File: src/rtl/bomber_pkg.sv
// Shared types and default tuning for the per-player hit/flash sequencer.
//   hit_state_t          : sequencer states (idle, flashing, dead)
//   DEFAULT_FLASH_FRAMES : frames of invulnerability after an accepted hit
//   DEFAULT_BLINK_PERIOD : frames per invert half-period
//   DEFAULT_INIT_LIVES   : lives at reset / revive
//   DEFAULT_LIVES_W      : width of the lives counter
package bomber_pkg;

  typedef enum logic [1:0] {
    ST_IDLE  = 2'd0,
    ST_FLASH = 2'd1,
    ST_DEAD  = 2'd2
  } hit_state_t;

  localparam int DEFAULT_FLASH_FRAMES = 120;
  localparam int DEFAULT_BLINK_PERIOD = 8;
  localparam int DEFAULT_INIT_LIVES   = 3;
  localparam int DEFAULT_LIVES_W      = 3;

endpackage

File: src/rtl/frame_blink_timer.sv
// Frame counter for the invulnerability window plus the blink half-period
// counter.
//   clk, resetN : clock, asynchronous active-low reset
//   clear       : forces both counters to zero (used outside the flash window)
//   tick        : one frame elapsed (startOfFrame qualified by !pause)
//   blink_tgl   : pulse, same cycle as the tick that completes a half-period
//   done        : pulse, same cycle as the tick that completes the window
module frame_blink_timer
  import bomber_pkg::*;
#(
  parameter int FLASH_FRAMES = DEFAULT_FLASH_FRAMES,
  parameter int BLINK_PERIOD = DEFAULT_BLINK_PERIOD
) (
  input  logic clk,
  input  logic resetN,
  input  logic clear,
  input  logic tick,
  output logic blink_tgl,
  output logic done
);

  localparam int FW = $clog2(FLASH_FRAMES + 1);
  localparam int BW = $clog2(BLINK_PERIOD + 1);

  logic [FW-1:0] frame_cnt_q, frame_cnt_d, frame_inc_s;
  logic [BW-1:0] blink_cnt_q, blink_cnt_d, blink_inc_s;
  logic          frame_hit_s, blink_hit_s;

  assign frame_inc_s = frame_cnt_q + FW'(1);
  assign blink_inc_s = blink_cnt_q + BW'(1);
  assign frame_hit_s = (frame_inc_s == FW'(FLASH_FRAMES));
  assign blink_hit_s = (blink_inc_s == BW'(BLINK_PERIOD));

  // Next-state of both counters; they clear on compare instead of wrapping.
  always_comb begin
    frame_cnt_d = frame_cnt_q;
    blink_cnt_d = blink_cnt_q;
    done        = 1'b0;
    blink_tgl   = 1'b0;
    if (clear) begin
      frame_cnt_d = '0;
      blink_cnt_d = '0;
    end else if (tick) begin
      if (frame_hit_s) begin
        // End of window wins over a coincident half-period boundary.
        frame_cnt_d = '0;
        blink_cnt_d = '0;
        done        = 1'b1;
      end else if (blink_hit_s) begin
        frame_cnt_d = frame_inc_s;
        blink_cnt_d = '0;
        blink_tgl   = 1'b1;
      end else begin
        frame_cnt_d = frame_inc_s;
        blink_cnt_d = blink_inc_s;
      end
    end else begin
      frame_cnt_d = frame_cnt_q;
      blink_cnt_d = blink_cnt_q;
    end
  end

  // Counter registers.
  always_ff @(posedge clk or negedge resetN) begin
    if (!resetN) begin
      frame_cnt_q <= '0;
      blink_cnt_q <= '0;
    end else begin
      frame_cnt_q <= frame_cnt_d;
      blink_cnt_q <= blink_cnt_d;
    end
  end

endmodule

File: src/rtl/player_hit_flash_ctrl.sv
// Per-player hit / invulnerability sequencer: accepts collision hits,
// blinks the sprite invert stage while invulnerable and tracks lives.
//   clk, resetN   : pixel clock, asynchronous active-low reset
//   startOfFrame  : one-cycle pulse per video frame
//   hit           : collision level, any cycle
//   pause         : freezes timers and blocks hits
//   revive        : one-cycle pulse, restart with full lives
//   invert_player : 1 = paint sprite white
//   invulnerable  : 1 while flashing
//   lives         : remaining lives
//   player_dead   : 1 once lives ran out
//   hit_ack       : one-cycle pulse per accepted hit
// All outputs are registered.
module player_hit_flash_ctrl
  import bomber_pkg::*;
#(
  parameter int FLASH_FRAMES = DEFAULT_FLASH_FRAMES,
  parameter int BLINK_PERIOD = DEFAULT_BLINK_PERIOD,
  parameter int INIT_LIVES   = DEFAULT_INIT_LIVES,
  parameter int LIVES_W      = DEFAULT_LIVES_W
) (
  input  logic               clk,
  input  logic               resetN,
  input  logic               startOfFrame,
  input  logic               hit,
  input  logic               pause,
  input  logic               revive,
  output logic               invert_player,
  output logic               invulnerable,
  output logic [LIVES_W-1:0] lives,
  output logic               player_dead,
  output logic               hit_ack
);

  hit_state_t         state_q, state_d;
  logic [LIVES_W-1:0] lives_q, lives_d;
  logic               invert_q, invert_d;
  logic               invul_q, invul_d;
  logic               dead_q, dead_d;
  logic               ack_q, ack_d;
  logic               tick_s, clear_s, blink_tgl_s, done_s;

  // Timers only run inside the flash window; a revive clears them at once.
  assign tick_s  = startOfFrame & ~pause;
  assign clear_s = revive | (state_q != ST_FLASH);

  frame_blink_timer #(
    .FLASH_FRAMES (FLASH_FRAMES),
    .BLINK_PERIOD (BLINK_PERIOD)
  ) u_timer (
    .clk       (clk),
    .resetN    (resetN),
    .clear     (clear_s),
    .tick      (tick_s),
    .blink_tgl (blink_tgl_s),
    .done      (done_s)
  );

  // Sequencer next-state: revive > pause > hit > frame counting.
  always_comb begin
    state_d  = state_q;
    lives_d  = lives_q;
    invert_d = invert_q;
    invul_d  = invul_q;
    dead_d   = dead_q;
    ack_d    = 1'b0;
    if (revive) begin
      state_d  = ST_IDLE;
      lives_d  = LIVES_W'(INIT_LIVES);
      invert_d = 1'b0;
      invul_d  = 1'b0;
      dead_d   = 1'b0;
    end else if (pause) begin
      state_d = state_q;
    end else begin
      case (state_q)
        ST_IDLE: begin
          if (hit) begin
            if (lives_q > LIVES_W'(1)) begin
              state_d  = ST_FLASH;
              lives_d  = lives_q - LIVES_W'(1);
              ack_d    = 1'b1;
              invert_d = 1'b1;
              invul_d  = 1'b1;
            end else if (lives_q == LIVES_W'(1)) begin
              state_d = ST_DEAD;
              lives_d = '0;
              ack_d   = 1'b1;
              dead_d  = 1'b1;
            end else begin
              // No lives left but not yet marked dead: settle there quietly.
              state_d = ST_DEAD;
              dead_d  = 1'b1;
            end
          end else begin
            state_d = ST_IDLE;
          end
        end
        ST_FLASH: begin
          if (done_s) begin
            state_d  = ST_IDLE;
            invert_d = 1'b0;
            invul_d  = 1'b0;
          end else if (blink_tgl_s) begin
            invert_d = ~invert_q;
          end else begin
            invert_d = invert_q;
          end
        end
        ST_DEAD: begin
          dead_d   = 1'b1;
          invert_d = 1'b0;
          invul_d  = 1'b0;
        end
        default: begin
          state_d  = ST_IDLE;
          invert_d = 1'b0;
          invul_d  = 1'b0;
          dead_d   = 1'b0;
        end
      endcase
    end
  end

  // Sequencer and output registers.
  always_ff @(posedge clk or negedge resetN) begin
    if (!resetN) begin
      state_q  <= ST_IDLE;
      lives_q  <= LIVES_W'(INIT_LIVES);
      invert_q <= 1'b0;
      invul_q  <= 1'b0;
      dead_q   <= 1'b0;
      ack_q    <= 1'b0;
    end else begin
      state_q  <= state_d;
      lives_q  <= lives_d;
      invert_q <= invert_d;
      invul_q  <= invul_d;
      dead_q   <= dead_d;
      ack_q    <= ack_d;
    end
  end

  assign invert_player = invert_q;
  assign invulnerable  = invul_q;
  assign lives         = lives_q;
  assign player_dead   = dead_q;
  assign hit_ack       = ack_q;

endmodule

File: config.mk
export PLATFORM = asap7
export DESIGN_NAME = player_hit_flash_ctrl
export DESIGN_NICKNAME = d
export VERILOG_FILES = /design/src/rtl/bomber_pkg.sv /design/src/rtl/frame_blink_timer.sv /design/src/rtl/player_hit_flash_ctrl.sv
export SDC_FILE = /design/constraint.sdc
export NUM_CORES = 1
export LEC_CHECK = 0
export ABC_CLOCK_PERIOD_IN_PS = 380
export BUFFER_PORTS_ARGS = -buffer_cell BUFx2_ASAP7_75t_R
export CORE_MARGIN = 0.75
export CORE_UTILIZATION = 55
export CORNER = BC
export CTS_CLUSTER_DIAMETER = 15
export DETAILED_ROUTE_END_ITERATION = 8
export HOLD_SLACK_MARGIN = 12.0
export MAX_ROUTING_LAYER = M5
export PLACE_DENSITY_LB_ADDON = 0.2
export SKIP_CTS_REPAIR_TIMING = 1
export SLEW_MARGIN = 15
export SYNTH_ARGS = -nofsm -noshare
export SYNTH_HDL_FRONTEND = slang
export SYNTH_SLANG_ARGS = --single-unit
File: constraint.sdc
# times in ps, capacitances in fF
create_clock -name clk -period 380 [get_ports clk]
set_input_delay 19 -clock clk [delete_from_list [all_inputs] [get_ports clk]]
set_output_delay 19 -clock clk [all_outputs]
set_load 2 [all_outputs]
File: asap7_excerpts/config.mk
# Excerpt of asap7/config.mk
# The design's config.mk overrides what is set with ?=.
export DONT_USE_CELLS          = *x1p*_ASAP7* *xp*_ASAP7*
export DONT_USE_CELLS          += SDF* ICG*
export IO_PLACER_H             ?= M4
export IO_PLACER_V             ?= M5
export MIN_ROUTING_LAYER       ?= M2
export MIN_CLK_ROUTING_LAYER   ?= M4
export MAX_ROUTING_LAYER       ?= M7
File: asap7_excerpts/tech.lef
# Excerpt of asap7/lef/asap7_tech_1x_201209.lef
LAYER M1
  TYPE ROUTING ;
  DIRECTION VERTICAL ;
  PITCH 0.036 ;
  WIDTH 0.018 ;
END M1
LAYER M2
  TYPE ROUTING ;
  DIRECTION HORIZONTAL ;
  WIDTH 0.018 ;
  PITCH 0.045 0.036 ;
END M2
LAYER M3
  TYPE ROUTING ;
  DIRECTION VERTICAL ;
  PITCH 0.036 ;
  WIDTH 0.018 ;
END M3
LAYER M4
  TYPE ROUTING ;
  DIRECTION HORIZONTAL ;
  PITCH 0.048 ;
  WIDTH 0.024 ;
END M4
LAYER M5
  TYPE ROUTING ;
  DIRECTION VERTICAL ;
  PITCH 0.048 ;
  WIDTH 0.024 ;
END M5
LAYER M6
  TYPE ROUTING ;
  DIRECTION HORIZONTAL ;
  PITCH 0.064 ;
  WIDTH 0.032 ;
END M6
LAYER M7
  TYPE ROUTING ;
  DIRECTION VERTICAL ;
  PITCH 0.064 ;
  WIDTH 0.032 ;
  TYPE ROUTING ;
  DIRECTION VERTICAL ;
END M7
# Excerpt of asap7/lef/asap7sc7p5t_28_R_1x_220121a.lef
SITE asap7sc7p5t
  CLASS CORE ;
  SIZE 0.054 BY 0.270 ;
END asap7sc7p5t
File: asap7_excerpts/setRC.tcl
# Excerpt of asap7/setRC.tcl
# kohm/um and fF/um, for estimates until the routed wires are extracted.
set_layer_rc -layer M2 -resistance 4.62311E-02 -capacitance 1.84542E-01
set_layer_rc -layer M3 -resistance 3.63251E-02 -capacitance 1.53955E-01
set_layer_rc -layer M4 -resistance 2.03083E-02 -capacitance 1.89434E-01
set_layer_rc -layer M5 -resistance 1.93005E-02 -capacitance 1.71593E-01
set_layer_rc -layer M6 -resistance 1.18619E-02 -capacitance 1.76146E-01
set_layer_rc -layer M7 -resistance 1.25311E-02 -capacitance 1.47030E-01
set_wire_rc -signal -resistance 3.23151E-02 -capacitance 1.73323E-01
set_wire_rc -clock -resistance 5.13971E-02 -capacitance 1.44549E-01
File: asap7_excerpts/cells.lib
/* An excerpt, not the whole library; the values are those that the flow read. Cells: for some kinds
   of gate, the type with the most total area after synthesis. Some cells of the worst setup path
   after layout are included. Some of that path's arcs have their delay table, in full. Further
   tables are examples, with their first few index points only. Units and nominal conditions, the
   same in each file, are given once. Everything else is left out. */
/* asap7/lib/NLDM/asap7sc7p5t_AO_RVT_FF_nldm_211120.lib.gz */
library (asap7sc7p5t_AO_RVT_FF_nldm_211120) {
  delay_model : table_lookup;
  capacitive_load_unit (1,ff);
  leakage_power_unit : "1pW";
  time_unit : "1ps";
  voltage_unit : "1V";
  nom_temperature : 0;
  nom_voltage : 0.77;
  operating_conditions (PVT_0P77V_0C) {
    process : 1;
    temperature : 0;
    voltage : 0.77;
  }
  lu_table_template (delay_template_7x7_x1) {
    variable_1 : input_net_transition;
    variable_2 : total_output_net_capacitance;
  }
  cell (AO21x1_ASAP7_75t_R) {
    area : 0.08748;
    pin (Y) {
      direction : output;
      function : "(A1 * A2) + (B)";
      max_capacitance : 46.08;
      timing () {
        related_pin : "A1";
        timing_sense : positive_unate;
        timing_type : combinational;
        cell_fall (delay_template_7x7_x1) {
          index_1 ("5, 10, 20, 40, 80, 160, 320");
          index_2 ("0.72, 1.44, 2.88, 5.76, 11.52, 23.04, 46.08");
          values ( \
            "14.2571, 16.4411, 20.2241, 27.1479, 40.5492, 67.1766, 120.356", \
            "15.7496, 17.9323, 21.7202, 28.649, 42.0583, 68.6894, 121.87", \
            "18.6259, 20.8265, 24.6215, 31.5558, 44.9752, 71.6158, 124.8", \
            "22.8343, 25.0844, 28.9883, 36.0342, 49.4996, 76.1285, 129.303", \
            "28.8652, 31.261, 35.103, 42.2648, 55.7363, 82.5066, 135.692", \
            "37.7409, 40.306, 44.4185, 51.5643, 65.0574, 91.8543, 145.171", \
            "51.3679, 54.197, 58.655, 65.942, 79.5256, 106.239, 159.547" \
          );
        }
      }
    }
    pin (A1) {
      direction : input;
      capacitance : 0.620008;
      rise_capacitance : 0.620008;
      fall_capacitance : 0.611597;
    }
    pin (A2) {
      direction : input;
      capacitance : 0.634173;
      rise_capacitance : 0.634173;
      fall_capacitance : 0.634001;
    }
    pin (B) {
      direction : input;
      capacitance : 0.634463;
      rise_capacitance : 0.626818;
      fall_capacitance : 0.634463;
    }
  }
}
/* asap7/lib/NLDM/asap7sc7p5t_INVBUF_RVT_FF_nldm_220122.lib.gz */
library (asap7sc7p5t_INVBUF_RVT_FF_nldm_211120) {
  cell (INVx1_ASAP7_75t_R) {
    area : 0.04374;
    leakage_power () {
      value : 32.6162;
    }
    pin (Y) {
      direction : output;
      function : "!A";
      max_capacitance : 46.08;
    }
    pin (A) {
      direction : input;
      capacitance : 0.683716;
      rise_capacitance : 0.683678;
      fall_capacitance : 0.683716;
    }
  }
}
/* asap7/lib/NLDM/asap7sc7p5t_OA_RVT_FF_nldm_211120.lib.gz */
library (asap7sc7p5t_OA_RVT_FF_nldm_211120) {
  power_lut_template (power_template_7x7_x1) {
    variable_1 : input_transition_time;
    variable_2 : total_output_net_capacitance;
  }
  cell (OAI21x1_ASAP7_75t_R) {
    area : 0.11664;
    leakage_power () {
      value : 91.5746;
    }
    pin (Y) {
      direction : output;
      function : "(!A1 * !A2) + (!B)";
      max_capacitance : 46.08;
      internal_power () {
        related_pin : "B";
        when : "(!A1 * A2)";
        rise_power (power_template_7x7_x1) {
          index_1 ("5, 10, 20");
          index_2 ("0.72, 1.44, 2.88");
          values ( \
            "0.448331, 0.457, 0.469057", \
            "0.437945, 0.443176, 0.454229", \
            "0.438069, 0.442039, 0.446175" \
          );
        }
      }
    }
    pin (A1) {
      direction : input;
      capacitance : 1.23921;
      rise_capacitance : 1.23921;
      fall_capacitance : 1.22492;
    }
    pin (A2) {
      direction : input;
      capacitance : 1.07892;
      rise_capacitance : 1.07761;
      fall_capacitance : 1.07892;
    }
    pin (B) {
      direction : input;
      capacitance : 1.37889;
      rise_capacitance : 1.37827;
      fall_capacitance : 1.37889;
    }
  }
}
/* asap7/lib/NLDM/asap7sc7p5t_SIMPLE_RVT_FF_nldm_211120.lib.gz */
library (asap7sc7p5t_SIMPLE_RVT_FF_nldm_250407) {
  cell (AND3x1_ASAP7_75t_R) {
    area : 0.08748;
    cell_leakage_power : 64.4823;
    leakage_power () {
      value : 64.4823;
    }
    pin (Y) {
      direction : output;
      function : "(A * B * C)";
      max_capacitance : 46.08;
    }
    pin (A) {
      direction : input;
      capacitance : 0.653322;
      rise_capacitance : 0.652422;
      fall_capacitance : 0.653322;
    }
    pin (B) {
      direction : input;
      capacitance : 0.612447;
      rise_capacitance : 0.612447;
      fall_capacitance : 0.601276;
    }
    pin (C) {
      direction : input;
      capacitance : 0.645417;
      rise_capacitance : 0.645417;
      fall_capacitance : 0.633478;
    }
  }
  cell (OR3x1_ASAP7_75t_R) {
    area : 0.08748;
    cell_leakage_power : 72.8067;
    leakage_power () {
      value : 72.8067;
    }
    pin (Y) {
      direction : output;
      function : "(A) + (B) + (C)";
      max_capacitance : 46.08;
    }
    pin (A) {
      direction : input;
      capacitance : 0.653695;
      rise_capacitance : 0.653695;
      fall_capacitance : 0.652467;
    }
    pin (B) {
      direction : input;
      capacitance : 0.613187;
      rise_capacitance : 0.60146;
      fall_capacitance : 0.613187;
    }
    pin (C) {
      direction : input;
      capacitance : 0.646268;
      rise_capacitance : 0.633163;
      fall_capacitance : 0.646268;
    }
  }
}
/* asap7/lib/NLDM/asap7sc7p5t_SEQ_RVT_FF_nldm_220123.lib */
library (asap7sc7p5t_SEQ_RVT_FF_nldm_220123) {
  lu_table_template (delay_template_7x7) {
    variable_1 : input_net_transition;
    variable_2 : total_output_net_capacitance;
  }
  power_lut_template (passive_power_template_7x1) {
    variable_1 : input_transition_time;
  }
  cell (DFFASRHQNx1_ASAP7_75t_R) {
    area : 0.37908;
    leakage_power () {
      value : 190.671;
    }
    pin (QN) {
      direction : output;
      function : "IQN";
      max_capacitance : 46.08;
      timing () {
        related_pin : "CLK";
        timing_sense : non_unate;
        timing_type : rising_edge;
        cell_fall (delay_template_7x7) {
          index_1 ("5, 10, 20, 40, 80, 160, 320");
          index_2 ("0.72, 1.44, 2.88, 5.76, 11.52, 23.04, 46.08");
          values ( \
            "36.5224, 40.4407, 46.7566, 56.3899, 71.9257, 99.6584, 153.253", \
            "38.0546, 41.9779, 48.2945, 57.9249, 73.4601, 101.169, 154.744", \
            "40.8568, 44.7739, 51.0991, 60.73, 76.2625, 103.966, 157.508", \
            "45.0069, 48.9207, 55.2367, 64.8754, 80.4174, 108.155, 161.747", \
            "50.5199, 54.4289, 60.7485, 70.3828, 85.9414, 113.695, 167.257", \
            "57.7569, 61.6462, 67.9493, 77.5765, 93.1119, 120.851, 174.49", \
            "66.8251, 70.6945, 76.9778, 86.5942, 102.135, 129.85, 183.41" \
          );
        }
      }
    }
    pin (CLK) {
      direction : input;
      capacitance : 0.503152;
      rise_capacitance : 0.503152;
      fall_capacitance : 0.502958;
      internal_power () {
        when : "(!D * !RESETN * !SETN * !QN)";
        rise_power (passive_power_template_7x1) {
          index_1 ("5, 10, 20");
          values ( \
            "0.3345, 0.32966, 0.324972" \
          );
        }
      }
    }
    pin (D) {
      direction : input;
      capacitance : 0.623429;
      rise_capacitance : 0.623429;
      fall_capacitance : 0.620511;
    }
    pin (RESETN) {
      direction : input;
      capacitance : 0.802909;
      rise_capacitance : 0.802909;
      fall_capacitance : 0.800303;
    }
    pin (SETN) {
      direction : input;
      capacitance : 1.16446;
      rise_capacitance : 1.16211;
      fall_capacitance : 1.16446;
    }
    ff (IQN,IQNN) {
      clear : "!SETN";
      clocked_on : "CLK";
      next_state : "!D";
      preset : "!RESETN";
    }
  }
}
### Cells and area after synthesis, for the excerpt's cell types

Cells by type:

| cell type | count | area of all instances (µm²) |
|---|---|---|
| DFFASRHQNx1 | 20 | 7.582 |
| OAI21x1 | 8 | 0.933 |
| OR3x1 | 9 | 0.787 |
| AND3x1 | 8 | 0.700 |
| INVx1 | 14 | 0.612 |
| AO21x1 | 6 | 0.525 |
| other types (25) | 49 | 5.176 |
| all cells | 114 | 16.315 |

### Cell delays on the worst setup path of the routed design

Extracted parasitics: loads include the wires, and delays are computed at the effective capacitance, not at the whole load.

| launch | value |
|---|---|
| path type | register -> register |
| clock arrival at the launching flip-flop | 32.8 ps |

Arcs:

| cell type | arc | edge in and out | input wire delay (ps) | slew at the input (ps) | output load (fF) | cell delay (ps) |
|---|---|---|---|---|---|---|
| DFFASRHQNx1 | CLK->QN | rise->fall | 0.0 | 22.3 | 4.12 | 55.6 |
| OR3x2 | B->Y | fall->fall | 0.3 | 34.4 | 3.48 | 34.0 |
| OR5x1 | E->Y | fall->fall | 0.3 | 16.1 | 1.46 | 36.4 |
| OA21x2 | A2->Y | fall->fall | 0.1 | 15.9 | 9.14 | 30.2 |
| AO21x1 | A1->Y | fall->fall | 1.0 | 29.1 | 0.72 | 20.5 |
| AO21x2 | A2->Y | fall->fall | 0.1 | 7.6 | 0.67 | 16.1 |

| end of the path | value |
|---|---|
| arrival time | 227.4 ps |
| required time | 411.5 ps |
| setup slack | 184.1 ps |

==> impl_metrics.env <==
export IMPL_status="complete, no violations"
export IMPL_fin_skew_ps=2.47
export IMPL_total_power_mw=0.112
export IMPL_synth_cell_type_count=31
export IMPL_postPlaceCellArea_um2=18.6
export IMPL_gp_congestion=0.559
export IMPL_finalInstanceArea_um2=19.6
export IMPL_fp_row_count=19
export IMPL_relSlewSlack_pct=80.3
export IMPL_yosysMostFrequentCell="DFFASRHQNx1"
export IMPL_cp_end_kind="flop"
export IMPL_cpMaxStageDelayCell="DFFASRHQNx1"
export IMPL_grt_overflow_total=0
export IMPL_setup_viol=0
export IMPL_regToRegSetupSlack_ps=184
export IMPL_core_area_um2=27.7
export IMPL_pin_count=13
export IMPL_crit_fanout=10
export IMPL_die_area_um2=48.2
export IMPL_swShare_pct=35.7
export IMPL_drtPass1Iterations=2
export IMPL_ys_seq_elements=20
export IMPL_synth_top_area_share_pct=46.5
export IMPL_cp_start_kind="flop"
export IMPL_fill_cells=136
export IMPL_crit_start="u_timer.frame_cnt_q[0]$_DFFE_PN0P_"
export IMPL_cp_top_family="simple AND/OR/NAND/NOR gates"
export IMPL_reg2reg_depth=5
export IMPL_worst_pin_slew_ps=63.1
export IMPL_clock_power_share_pct=29.8
export IMPL_critPathRequiredTime_ps=412
export IMPL_totalWireLength_um=269
export IMPL_peakVddDrop_mv=2.33
export IMPL_clk_latency_ps=34
export IMPL_p_per_area_mw_per_mm2=5740
export IMPL_ys_flop_type="DFFASRHQNx1"
export IMPL_grt_usage_pct=9.36
export IMPL_drt_iter0_drc=32
export IMPL_cts_tree="built"
export IMPL_power_frac_comb_pct=23.4
export IMPL_antenna_cells=0
export IMPL_place_inst=178
export IMPL_worstReg2RegEnd="invert_player$_DFFE_PN0P_"
export IMPL_maxCapViolCount=0
export IMPL_clk_pin_slew_ps=22
export IMPL_grt_start_max_net_pins=21
export IMPL_r2r_start="u_timer.frame_cnt_q[0]$_DFFE_PN0P_"
export IMPL_synth_cells=114
export IMPL_path_class="flop to flop"
export IMPL_first_global_vias=1033
export IMPL_period_share_pct=51.6
export IMPL_drive_gt1_share_pct=30.7
export IMPL_crit_path_cell_trace="OR3x2 > OR5x1 > OA21x2 > AO21x1 > AO21x2"
export IMPL_finalCriticalPeriod_ps=196
export IMPL_ys_top_cells_by_count="DFFASRHQNx1 (20), INVx1 (14), OR3x1 (9), AND3x1 (8), OAI21x1 (8)"
export IMPL_avgSynthCellArea_um2=0.143
export IMPL_htreeDepth=1
export IMPL_dpl_hpwl_um=187
export IMPL_critPathBufInv=0
export IMPL_worst_path_largest_cell_delay_ps=56
export IMPL_synth_area_um2=16.3
export IMPL_grt_pass1_wl_um=448
export IMPL_switchingPower_mw=0.0401
export IMPL_min_to="state_q[0]$_DFFE_PN0P_"
export IMPL_port_buffers=12
export IMPL_vias_per_cell=6.12
export IMPL_ant_nets=0
export IMPL_cts_num_sinks=20
export IMPL_routedWlPerCell_um=1.41
export IMPL_fin_cells=191
export IMPL_cts_root_buf="BUFx2"
export IMPL_critical_path_arrival_ps=227
export IMPL_sequentialPowerShare_pct=46.8
export IMPL_numCtsBuffers=3
export IMPL_clockBufferDepth=2
export IMPL_yosysTopAreaCell="DFFASRHQNx1"
export IMPL_grt_setup_unrepaired="false"
export IMPL_report_final_hold_viol_count=0
export IMPL_synthTopCellsByArea="DFFASRHQNx1 (46%), OAI21x1 (5.7%), OR3x1 (4.8%)"
export IMPL_start_util_pct=58.9
export IMPL_slew_viol_final=0
export IMPL_min_from="hit"
export IMPL_areaGrowthSynthToFinish_pct=20.0
export IMPL_hold_path_depth=4
export IMPL_die_height_um=6.95
export IMPL_fmax_mhz=5100
export IMPL_ys_warn_count=1
export IMPL_hold_class="primary input to flop"
export IMPL_fin_tns_setup_ps=0
export IMPL_fin_nets=161
export IMPL_remaining_drc_errors=0
export IMPL_seq_area_frac_synth_pct=46.5
export IMPL_p_leak_nw=8.64
export IMPL_ys_async_sr_fraction_pct=100
export IMPL_p_int_mw=0.0722
export IMPL_route_vias_total=1168
export IMPL_die_width_um=6.95
## layer usage
metal	global-route usage, %	routed length [µm]
M4	1.80	22
M2	17.2	102
M3	13.1	135
M5	3.45	9
M6	-	0
M7	-	0
## power groups by stage
stage          combinational, mW  sequential (mW)  clock, mW
2_1_floorplan             0.0184           0.0540          0
3_3_place_gp              0.0233           0.0541          0
3_5_place_dp              0.0235           0.0542          0
4_1_cts                   0.0236           0.0526     0.0343
5_1_grt                   0.0277           0.0527     0.0367
6_report                  0.0262           0.0526     0.0335
## how the worst max path moves through the flow
stage / endpoint / slack (ps) / cells after the start
4_1_cts: invert_player$_DFFE_PN0P_ / 184 / 5
5_1_grt: invert_player$_DFFE_PN0P_ / 178 / 5
3_3_place_gp: invert_player$_DFFE_PN0P_ / 190 / 5
2_1_floorplan: invert_player$_DFFE_PN0P_ / 193 / 6
6_report: invert_player$_DFFE_PN0P_ / 184 / 5
3_5_place_dp: invert_player$_DFFE_PN0P_ / 188 / 5
## state kept, by name, indices dropped and copies added, names as in the netlist
register             cells
player_dead              1
invert_player            1
invulnerable             1
hit_ack                  1
u_timer.blink_cnt_q      4
lives                    3
state_q                  2
u_timer.frame_cnt_q      7
## placed cells by master (no fill, tap or decap)
cell type,instances
OR5x1,1
AOI221x1,1
AO21x2,1
AOI211x1,1
OR2x2,1
OR3x2,3
DFFASRHQNx1,20
OA21x2,6
OR4x1,1
NAND2x2,1
AO21x1,6
OA211x2,3
AND2x2,4
INVx1,14
OR3x1,9
XOR2x2,1
AND4x1,1
AOI21x1,5
OAI21x1,8
INVx3,1
AND5x1,1
NOR3x1,1
INVx5,1
TIEHIx1,20
AND3x1,8
NAND2x1,7
BUFx2,25
NOR2x1,2
## layout make-up
cell class	instances	area (µm²)	share of cell area, %
timing repair buffer	22	1.60	8.19
clock buffer	3	0.219	1.12
sequential	20	7.58	38.7
tie	20	0.875	4.47
multi-input combinational	72	7.41	37.8
tap	38	1.11	5.66
inverter	16	0.787	4.02
## metrics by stage
stage / hold slack, ps / setup WS [ps] / utilization (%)
6_report: 15.6 / 184 / 70.7
5_1_grt: 14.5 / 178 / 70.7
4_1_cts: -9.28 / 184 / 68.1
3_5_place_dp: 28.9 / 188 / 67.3
3_3_place_gp: 28.8 / 190 / 67.3
2_1_floorplan: -6.79 / 193 / -
## worst min-delay path, delay by kind of cell
family | cells | cell delay [ps]
and+or+nand+nor | 2 | 25
buffers and inverters | 1 | 13
AOI/OAI and AO/OA | 1 | 6
## cells by family (layout without fill, tap and decap cells)
group | Yosys count | after routing | share of synthesized area [%]
compound gates | 31 | 31 | 21.4
xor+xnor | 1 | 1 | 0.983
buf+inv | 21 | 41 | 7.86
flops | 20 | 20 | 46.5
other cells | 1 | 20 | 0.268
simple gates | 40 | 40 | 23.1
(Power assumes the default switching activity.)
